--- src/rtl/pattern_vector_sequencer.sv ---
// LFSR-driven self-test sequencer for one pattern netlist instance.
// Compacts sampled netlist outputs into a 16-bit MISR signature.
module pattern_vector_sequencer #(
  parameter int          NIN       = 11,
  parameter int          NOUT      = 10,
  parameter int          LATENCY   = 2,
  parameter int          INIT_CYC  = 2,
  parameter int          CNT_W     = 16,
  parameter logic [10:0] LFSR_TAPS = 11'h500,
  parameter logic [15:0] MISR_TAPS = 16'hB400
) (
  input  logic             blif_clk_net,
  input  logic             blif_reset_net,
  input  logic             start,
  input  logic             abort,
  input  logic [CNT_W-1:0] num_vectors,
  input  logic [NIN-1:0]   seed,
  output logic [NIN-1:0]   dut_in,
  output logic             dut_rst_n,
  input  logic [NOUT-1:0]  dut_out,
  output logic             busy,
  output logic             done,
  output logic             aborted,
  output logic [15:0]      signature,
  output logic [CNT_W-1:0] vec_count
);

  typedef enum logic [2:0] {
    IDLE, INIT, WAIT, CAPTURE, DONE
  } state_t;

  state_t           state;
  logic [NIN-1:0]   lfsr;
  logic [NIN-1:0]   lfsr_next;
  logic [15:0]      misr_next;
  logic [CNT_W-1:0] nv_q;
  logic [15:0]      cnt;
  logic [NIN-1:0]   seed_eff;
  logic [CNT_W-1:0] vc_inc;

  // Next-state datapath for LFSR, MISR and seed substitution.
  always_comb begin
    lfsr_next = lfsr >> 1;
    if (lfsr[0]) lfsr_next = lfsr_next ^ NIN'(LFSR_TAPS);
    misr_next = signature >> 1;
    if (signature[0]) misr_next = misr_next ^ MISR_TAPS;
    misr_next = misr_next ^ 16'(dut_out);
    seed_eff  = (seed == '0) ? '1 : seed;
    vc_inc    = vec_count + 1'b1;
  end

  // Sequencer FSM; abort overrides control but not a capture in flight.
  always_ff @(posedge blif_clk_net or negedge blif_reset_net) begin
    if (!blif_reset_net) begin
      state     <= IDLE;
      lfsr      <= '0;
      nv_q      <= '0;
      cnt       <= '0;
      dut_in    <= '0;
      dut_rst_n <= 1'b1;
      busy      <= 1'b0;
      done      <= 1'b0;
      aborted   <= 1'b0;
      signature <= '0;
      vec_count <= '0;
    end else begin
      done    <= 1'b0;
      aborted <= 1'b0;
      unique case (state)
        IDLE: begin
          if (start && !abort) begin
            nv_q      <= num_vectors;
            lfsr      <= seed_eff;
            dut_in    <= seed_eff;
            signature <= '0;
            vec_count <= '0;
            cnt       <= '0;
            dut_rst_n <= 1'b0;
            busy      <= 1'b1;
            state     <= INIT;
          end
        end
        INIT: begin
          if (cnt == 16'(INIT_CYC - 1)) begin
            cnt       <= '0;
            dut_rst_n <= 1'b1;
            if (nv_q == '0) begin
              busy  <= 1'b0;
              done  <= 1'b1;
              state <= DONE;
            end else begin
              state <= WAIT;
            end
          end else begin
            cnt <= cnt + 16'd1;
          end
        end
        WAIT: begin
          if (cnt == 16'(LATENCY - 1)) begin
            cnt   <= '0;
            state <= CAPTURE;
          end else begin
            cnt <= cnt + 16'd1;
          end
        end
        CAPTURE: begin
          signature <= misr_next;
          vec_count <= vc_inc;
          lfsr      <= lfsr_next;
          dut_in    <= lfsr_next;
          if (vc_inc == nv_q) begin
            busy  <= 1'b0;
            done  <= 1'b1;
            state <= DONE;
          end else begin
            state <= WAIT;
          end
        end
        DONE: begin
          state <= IDLE;
        end
        default: state <= IDLE;
      endcase
      if (abort && state != IDLE) begin
        state     <= IDLE;
        cnt       <= '0;
        dut_rst_n <= 1'b1;
        busy      <= 1'b0;
        done      <= 1'b0;
        aborted   <= 1'b1;
      end
    end
  end

endmodule

--- config.mk ---
export PLATFORM = asap7
export DESIGN_NAME = pattern_vector_sequencer
export DESIGN_NICKNAME = d
export VERILOG_FILES = /design/src/rtl/pattern_vector_sequencer.sv
export SDC_FILE = /design/constraint.sdc
export NUM_CORES = 1
export LEC_CHECK = 0
export ABC_AREA = 0
export ABC_CLOCK_PERIOD_IN_PS = 1105
export BUFFER_PORTS_ARGS = -buffer_cell BUFx2_ASAP7_75t_R
export CORE_MARGIN = 1
export CORE_UTILIZATION = 62
export CORNER = WC
export DETAILED_ROUTE_END_ITERATION = 10
export MAX_ROUTING_LAYER = M5
export PLACE_DENSITY = 0.95
export SLEW_MARGIN = 5
export SYNTH_ARGS = -nofsm -noshare
export SYNTH_HDL_FRONTEND = slang
export SYNTH_SLANG_ARGS = --single-unit
--- constraint.sdc ---
# times in ps, capacitances in fF
create_clock -name blif_clk_net -period 1105 [get_ports blif_clk_net]
set_clock_uncertainty 15 [all_clocks]
set_input_delay 110.5 -clock blif_clk_net [delete_from_list [all_inputs] [get_ports blif_clk_net]]
set_output_delay 110.5 -clock blif_clk_net [all_outputs]
set_load 2 [all_outputs]
-- Word level (Yosys, flattened, before mapping)
Index checks and enable logic that the tools add are counted.
Widths: inputs -> output; s select.
- output and inout bits: 47
- memories kept: 0
- memory bits (read-only): 0
- bits of input ports: 41
- memory bits (writable): 0
- register bits: 82
- logic and storage cells: 78
- bits in latches: 0
- $lt $le $gt $ge: 0
- muxes and demuxes: 34
- shift operators: 0
- bitwise gates (word level): 3
- eq/ne operators: 11
- reductions and logical operators: 18
- $mul: 0
- div/mod/pow operators: 0
- add/subtract/negate cells: 2
- operators by type and width (kind ; count):
    $pmux 16 s2 ; 3
    $mux 16 ; 4
    $mux 11 ; 3
    $add 16x1->16 const B ; 2
    $pmux 11 s2 ; 1
    $mux 3 ; 6
    $eq 16x1->1 const B ; 1
    $eq 16x16->1 ; 1
    $logic_not 16->1 ; 1
    $xor 16x10->16 ; 1
    $ne 3x3->1 const B ; 5
    $mux 1 ; 13
    $pmux 3 s4 ; 1
    $logic_not 11->1 ; 1
    $reduce_bool 3->1 ; 3
    $eq 3x2->1 const B ; 2
    $reduce_and 2->1 ; 3
    $reduce_and 3->1 ; 2
    $reduce_and 5->1 ; 1
    $not 3->4 ; 1
    $pmux 1 s2 ; 2
    $reduce_bool 4->1 ; 1
    $eq 3x1->1 const B ; 1
    $logic_not 3->1 ; 1
    other kinds (7) ; 8

-- Logic depth before layout (Yosys ltp)
Gate-level depths: netlist (run 1).
- depth in word-level cells: 5
- gate-level depth with buffers: 10

-- Worst setup path after synthesis (run 1)
Ideal clock, no wire load.
- path kind: register to register
- start: register vec_count[1]
- end: register done
- clock period less this slack: 684.9 ps
- required time: 1057.6 ps
- slack: 420.1 ps
- path buffers: 3
- arrival: 637.4 ps
- cell stages (with the launch flop): 11
- cell sequence: DFFASRHQNx1 > OR5x1 > BUFx6f > OR4x1 > BUFx6f > OR5x1 > XNOR2x1 > OR5x1 > NOR3x2 > OA211x2 > BUFx6f
- longest elaborated chain between the ends: 5
- ends and longest elaborated chain (what ; line ; text):
    start, declared ; 25 ; output logic [CNT_W-1:0] vec_count
    start signal, assigned ; 108 ; vec_count <= vc_inc;
    $add 16x1->16 ; 49 ; vc_inc = vec_count + 1'b1;
    $eq 16x16->1 ; 111 ; if (vc_inc == nv_q) begin
    $mux 1 ; 111 ;
    $pmux 1 s2 ; 69 ; unique case (state)
    $mux 1 ; 124 ; if (abort && state != IDLE) begin
    end signal, assigned ; 67 ; done <= 1'b0;
    end signal, assigned ; 113 ; done <= 1'b1;
    end signal, assigned ; 129 ; done <= 1'b0;
    end, declared ; 22 ; output logic done,
Every way passes these cells.
A chain may end at the register's enable or synchronous reset.

-- Worst setup path in the final report (run 1)
- start: register vec_count[1]
- end: register state[2]
- longest elaborated chain between the ends: 5
- ends and longest elaborated chain (what ; line ; text):
    $add 16x1->16 ; 49 ;
    $eq 16x16->1 ; 111 ;
    $mux 3 ; 111 ;
    $pmux 3 s4 ; 69 ;
    $mux 3 ; 124 ;
    end signal, assigned ; 114 ; state <= DONE;
    end signal, assigned ; 116 ; state <= WAIT;
    end signal, assigned ; 125 ; state <= IDLE;
    end, declared ; 32 ; state_t state;
Every way passes these cells.

==> results of run 1 <==
## cells by family after synthesis
group	Yosys count
AOI/OAI and AO/OA	113
xor gates and xnor gates	40
buffers and inverters	92
other	1
and+or+nand+nor	156
DFF	82
## state kept, by name, summed over array words and instances, names as in the netlist
register   flops
aborted        1
done           1
dut_rst_n      1
lfsr          11
vec_count     16
cnt           16
signature     16
nv_q          16
state          3
busy           1
## layout make-up
class | instances | area (um^2) | share of cell area (%)
clock inverter | 3 | 0.2624 | 0.3275
clock buffer | 12 | 1.210 | 1.510
tie | 82 | 3.587 | 4.475
tap | 76 | 2.216 | 2.765
inverter | 58 | 2.537 | 3.165
sequential | 82 | 31.08 | 38.78
timing repair buffer | 92 | 6.721 | 8.386
multi-input combinational | 309 | 32.53 | 40.59
## layout by cell type, fill, tap and decap left out
| cell | count |
|---|---|
| OA21x2 | 21 |
| INVx3 | 1 |
| OR5x1 | 7 |
| OR4x1 | 13 |
| OR3x1 | 19 |
| OA211x2 | 7 |
| AND2x2 | 16 |
| NAND2x1 | 14 |
| AO32x1 | 4 |
| OR4x2 | 1 |
| XOR2x2 | 17 |
| OAI21x1 | 14 |
| AND5x1 | 2 |
| AO21x1 | 54 |
| AOI21x1 | 2 |
| INVx5 | 1 |
| BUFx10 | 1 |
| NOR2x1 | 24 |
| BUFx3 | 1 |
| AO221x1 | 11 |
| BUFx2 | 100 |
| OR2x2 | 11 |
| TIEHIx1 | 82 |
| AND4x1 | 10 |
| AND3x1 | 38 |
| BUFx8 | 2 |
| NOR3x2 | 1 |
| XNOR2x1 | 1 |
| INVx1 | 58 |
| XNOR2x2 | 22 |
| DFFASRHQNx1 | 82 |
| INVx4 | 1 |
## through the flow
stage,area (um^2),utilization (%),power (mW)
floorplan,72.51,-,0.1605
global placement,78.67,73.20,0.1799
detailed placement,78.67,73.20,0.1815
CTS,80.15,74.57,0.2187
global route,80.15,74.57,0.2270
finish,80.15,74.57,0.2188
## layer usage
layer | global-route usage (%) | vias up | share of wire (%)
M6 | - | 0 | 0
M5 | 3.274 | 0 | 2.7
M7 | - | - | 0
M3 | 20.51 | 454 | 49
M1 | - | 1859 | -
M4 | 2.404 | 44 | 12
M2 | 25.96 | 2686 | 36
## path summary, 6_finish.rpt
kind,startpoint,cells after the start,slack (ps),to
max,vec_count[1],7,391,state[2]
min,num_vectors[13],2,15,nv_q[13]
max reg2reg,vec_count[1],7,391,state[2]
min reg2reg,dut_rst_n,2,87,dut_rst_n
max in group asynchronous,blif_reset_net,2,819,lfsr[7]
min in group asynchronous,blif_reset_net,1,17,signature[6]
## report_power, final
group	switching, mW	internal (mW)	leakage [nW]
clock	0.0225	0.0153	23.6
sequential	0.0139	0.0732	165
combinational	0.0445	0.0486	627
==> key figures, run 1 <==
Run status
  • Status: finished clean

Worst setup path
  • Max FO, Critical Path: 10
  • CP endpoint kind: flop
  • Crit path launch type: flop
  • Critical path's top delay family: simple AND/OR/NAND/NOR gates
  • Critical Path RT: 1163 ps
  • CP max-delay cell: DFFASRHQNx1
  • Worst EP arrival: 772 ps
  • Critical path type: flop to flop
  • CP Cell Sequence: OR5x1, OR4x1, OR5x1, XNOR2x1, OR5x1, NOR3x2, OA211x2
  • Crit-path most repeated cell: OR5x1
  • Worst stage delay on the critical path: 136 ps
  • Buf/Inv on CP: 0

Synthesis
  • Synth area leader: DFFASRHQNx1
  • Xor-xnor portion of the synthesized cell area: 9.323%
  • Post-synthesis sequential area ratio: 45.07%
  • Cell with the most instances after synthesis: DFFASRHQNx1
  • Async set or reset register ratio after synthesis: 100.0%
  • Synth area leaders: DFFASRHQNx1, AO21x1, XNOR2x2, AND3x1, XOR2x2
  • Post-synthesis simple-gate area fraction: 20.99%
  • Compound-gate portion of the synthesized area: 16.85%
  • Syn Area/Cell: 0.1425 um^2
  • Yosys top cell area share: 45.07%
  • Adder-Cell Fraction of Synth Area: 0%
  • Synth warn: 1
  • Cells after Synth: 484
  • Post-synth design cell area: 68.96 um^2
  • Synth cell types: 27
  • Largest family of logic cells by synthesized area: simple AND/OR/NAND/NOR gates
  • Seq cells post-synth: 82
  • Top_reg_cell synth: DFFASRHQNx1
  • Synth cell count leaders: DFFASRHQNx1, INVx1, AO21x1, AND3x1, BUFx2

Global route
  • GRT Util Overall: 13.81%
  • Largest net degree at the start of global routing: 48
  • Number of global-route vias before repair: 4651
  • First-pass GRT wire length: 2249 um
  • Gr ovfl total: 0

Finish
  • Antenna fix cells: 0
  • Final Instance Count excl. Fillers: 714
  • Fin nets: 675
  • Area Growth Syn to Fin: 16.22%
  • Fill cells: 470
  • Layout cell share with drive strength beyond 1: 31.82%

Route
  • Final wirelength: 1344 um
  • DR iter-0 viols: 206
  • DRC Markers: 0
  • M2 WL: 486 um
  • Antenna-violating nets left: 0
  • M4 routed WL: 156 um
  • Via count: 5043
  • Wire length on M3: 665 um
  • Vias per cell: 7.063
  • Wire per inst: 1.882 um
  • Pre-Repair DR Iteration Count: 4

Power
  • Leakage: 815.9 nW
  • Worst VDD drop: 1817 uV
  • Pwr/cell area: 2730 nW/um^2

STA
  • Fin Setup TNS: 0 ps
  • Minimum clock period: 713.6 ps
  • Least-Margin Pin Slew: 236.4 ps
  • Unrepaired setup endpoints after global routing: false
  • Final Setup Violations: 0
  • Fin Hold WS: 14.71 ps
  • Fin. Hold Viols: 0
  • Fin. max-slew vios: 0
  • Fin crit share: 64.58%
  • Maximum clock rate: 1401 MHz
  • Fin worst setup slack: 391.4 ps
  • Max-Slew Margin vs Limit: 26.12%

Floorplanning
  • DIE AREA: 157.4 um^2
  • Die width: 12.55 um
  • Std cell rows: 38
  • I/O pin cnt: 88
  • Core area: 107.5 um^2
  • Die Height: 12.55 um
  • Initial core utilization: 64.16%

Hold path
  • HP Class: primary input to flop

Clock tree
  • Setup bufs post-CTS: 0
  • CTS buffer count: 9
  • Worst-path clk slew: 59 ps
  • CTS tree: built
  • Clk sink count: 82
  • Clock root buffer: BUFx2
  • Post_cts resized: 0
  • Max Root-Sink Buffers: 2
  • Clock Latency Late Sink: 99 ps
  • H-Tree Depth: 3
  • Hold Buf Count CTS: 0

Placed design
  • Port Buffer Count: 87
  • GPL Wtd Cong: 0.6251
  • Inst Count DP: 699
  • HPWL after DPL: 998.1 um
  • Placement Setup Slack: 404.1 ps

Flow run
  • Max Cap Violations: 0
No activity file was read; power rests on OpenSTA's default activity.
==> inputs of run 2 (changes only) <==
Settings changed: ABC_AREA 0 to 1, ABC_CLOCK_PERIOD_IN_PS 1105 to 720, CORE_UTILIZATION 62 to 58, PLACE_DENSITY 0.95 to 0.91.
Clock period 1105 ps to 720 ps, I/O delays scaled along.
==> run 2 against run 1 <==
Effect of this change:
- area after synthesis increased by 11%
- maximum frequency increased by 16%
- routed wire length increased by 8.8%
- cell count increased by 14%
- sequential cell count unchanged
- clock-buffer cell count unchanged
- non-clock buffer count increased by 18
- combinational power increased by 130%
- clock power increased by 63%
- global-route usage decreased by 0.62 points
- synthesized cell count increased by 18%
- worst setup slack got worse by 290 ps
==> key figures, run 2 <==
Route
  • Final wirelength: 1462 um (+8.8%)
  • Pre-Repair DR Iteration Count: 4 (unchanged)
  • Via count: 5507 (+9.2%)
  • DR iter-0 viols: 198 (-3.9%)
  • Wire per inst: 1.792 um (-4.8%)
  • Antenna-violating nets left: 0 (unchanged)
  • Vias per cell: 6.749 (-4.4%)
  • DRC Markers: 0 (unchanged)

Global route
  • GRT Util Overall: 13.19% (-0.62 points)
  • Largest net degree at the start of global routing: 46 (-4.2%)
  • Number of global-route vias before repair: 5144 (+11%)
  • First-pass GRT wire length: 2404 um (+6.9%)
  • Gr ovfl total: 0 (unchanged)

Finish
  • Most common cell after layout, fill and taps aside: BUFx2
  • Antenna fix cells: 0 (unchanged)
  • Multi-input gate area: 37.81 um^2 (+16%)
  • Layout cell share with drive strength beyond 1: 25.27% (-6.5 points)
  • Fill cells: 654 (+39%)
  • Fin nets: 770 (+14%)
  • Area Growth Syn to Fin: 15.62%
  • FF/Latch Area: 31.08 um^2 (unchanged)
  • Commonest cells after routing, fill and taps aside: BUFx2, INVx1, DFFASRHQNx1, TIEHIx1, NAND2x1

Floorplanning
  • I/O pin cnt: 88 (unchanged)
  • Core area: 129.8 um^2 (+21%)
  • Initial core utilization: 59.10% (-5.1 points)
  • Std cell rows: 42 (+11%)
  • Die width: 13.50 um (+7.6%)
  • DIE AREA: 182.3 um^2 (+16%)
  • Die Height: 13.50 um (+7.6%)

Placed design
  • Port Buffer Count: 87 (unchanged)
  • GPL Wtd Cong: 0.6479 (+3.6%)
  • HPWL after DPL: 1123 um (+13%)
  • Placement Setup Slack: 110.4 ps (-293.7 ps)

Synthesis
  • Synth area leaders: DFFASRHQNx1, NAND2x1, INVx1, NOR2x1, AOI21x1
  • Cells after Synth: 571 (+18%)
  • Async set or reset register ratio after synthesis: 100.0% (unchanged)
  • Syn Area/Cell: 0.1344 um^2 (-5.7%)
  • Synth warn: 1 (unchanged)
  • Synth cell types: 39 (+44%)
  • Top_reg_cell synth: DFFASRHQNx1
  • Yosys top cell area share: 40.52% (-4.6 points)
  • Synth area leader: DFFASRHQNx1
  • Seq cells post-synth: 82 (unchanged)
  • Post-synthesis sequential area ratio: 40.52% (-4.6 points)
  • Synth cell count leaders: INVx1, DFFASRHQNx1, NAND2x1, NOR2x1, BUFx2
  • Post-synth design cell area: 76.72 um^2 (+11%)
  • Cell with the most instances after synthesis: INVx1

Worst setup path
  • Critical Path RT: 765 ps (-398 ps)
  • Max FO, Critical Path: 33 (+23)
  • Worst reg2reg path depth: 6 (-1)
  • Crit path launch type: flop
  • Worst EP arrival: 661 ps (-111 ps)
  • Critical path type: flop to flop
  • CP endpoint kind: flop

Flow run
  • Max Cap Violations: 0 (unchanged)

Power
  • Leakage: 824.4 nW (+1.0%)
  • Worst VDD drop: 1841 uV (+1.3%)
  • Pwr/cell area: 4802 nW/um^2 (+76%)

STA
  • Fin. max-slew vios: 0 (unchanged)
  • Maximum clock rate: 1624 MHz (+16%)
  • Fin worst setup slack: 104.3 ps (-287.1 ps)
  • Final Setup Violations: 0 (unchanged)
  • Unrepaired setup endpoints after global routing: false
  • Minimum clock period: 615.7 ps (-97.87 ps)
  • Fin. Hold Viols: 0 (unchanged)
  • Fin Setup TNS: 0 ps (unchanged)
  • Fin crit share: 85.52% (+21 points)
  • Max-Slew Margin vs Limit: 23.81% (-2.3 points)
  • Least-Margin Pin Slew: 243.8 ps (+7.381 ps)

Clock tree
  • Max Root-Sink Buffers: 2 (unchanged)
  • H-Tree Depth: 3 (unchanged)
  • Post_cts resized: 0 (unchanged)
  • CTS buffer count: 9 (unchanged)
  • Clock Latency Late Sink: 93 ps (-6 ps)
  • Setup bufs post-CTS: 0 (unchanged)
  • CTS tree: built
  • Worst-path clk slew: 37 ps (-22 ps)
  • Clock root buffer: BUFx4
  • Clk sink count: 82 (unchanged)

Hold path
  • Hold Crit Depth: 3 (+1)
  • HP Class: primary input to flop

Run status
  • Status: finished clean
==> run 2: per-layer routing <==
| metal | vias up | share of wire [%] | track usage (%) | routed length, um |
|---|---|---|---|---|
| M1 | 2086 | - | - | - |
| M2 | 2989 | 34 | 23.18 | 502 |
| M3 | 373 | 51 | 20.78 | 752 |
| M4 | 59 | 11 | 2.363 | 157 |
| M5 | 0 | 3.3 | 3.139 | 48 |
| M6 | 0 | 0 | - | 0 |
| M7 | - | 0 | - | 0 |
==> run 2: report_power, final <==
group	switching [mW]	internal [mW]	leakage, nW
logic	0.120	0.0913	632
registers	0.0274	0.125	167
clock network	0.0339	0.0278	25.5
total	0.181	0.244	824
==> run 2: worst paths after layout <==
| path | startpoint | slack, ps | to |
|---|---|---|---|
| max | state[2] | 104 | lfsr[4] |
| min | dut_out[9] | 6 | signature[9] |
| max reg2reg | state[2] | 104 | lfsr[4] |
| min reg2reg | lfsr[8] | 69 | lfsr[8] |
| max in group asynchronous | blif_reset_net | 495 | cnt[13] |
| min in group asynchronous | blif_reset_net | 13 | vec_count[15] |
==> run 2: what timing repair did <==
item	in CTS	in global routing
endpoints found under the setup margin	0	0
hold buffers	17	2
hold endpoints to repair	32	2
==> run 2: worst max-delay path, cell delays in order (launching register included) <==
cell and delay [ps]:
DFFASRHQNx1 116, AND2x2 54, AND4x1 56, BUFx2 114, INVx1 145, AOI21x1 38, AO221x1 43
==> run 2: area by class of cell <==
class,instances,area share [%]
clock buffers,12,1.545
repair buffers,110,9.089
well taps,84,2.761
clock inverters,2,0.1644
multi-input cells,349,42.62
flip-flops and latches,82,35.04
tie cells,82,4.043
inverters,95,4.734
==> run 2: logic make-up (layout without fill, tap and decap cells) <==
kind of cell    count (synthesis)  in the layout  synth area share [%]
simple gates                  209            209                 27.46
compound gates                126            126                 18.87
flops                          82             82                 40.52
other cells                     1             82               0.05701
buf+inv                       139            219                 10.15
xor+xnor                       14             14                 2.946
==> run 2: through the flow <==
| stage | power [mW] | std cells | hold WS (ps) | area, um^2 | util [%] |
|---|---|---|---|---|---|
| 2_1_floorplan | 0.3345 | 652 | 14.16 | 80.26 | - |
| 3_3_place_gp | 0.3589 | 783 | 67.92 | 85.80 | 66.09 |
| 3_5_place_dp | 0.3645 | 783 | 69.31 | 85.80 | 66.09 |
| 4_1_cts | 0.4267 | 814 | 2.479 | 88.56 | 68.22 |
| 5_1_grt | 0.4433 | 816 | 0.3284 | 88.70 | 68.33 |
| 6_report | 0.4260 | 816 | 5.614 | 88.70 | 68.33 |
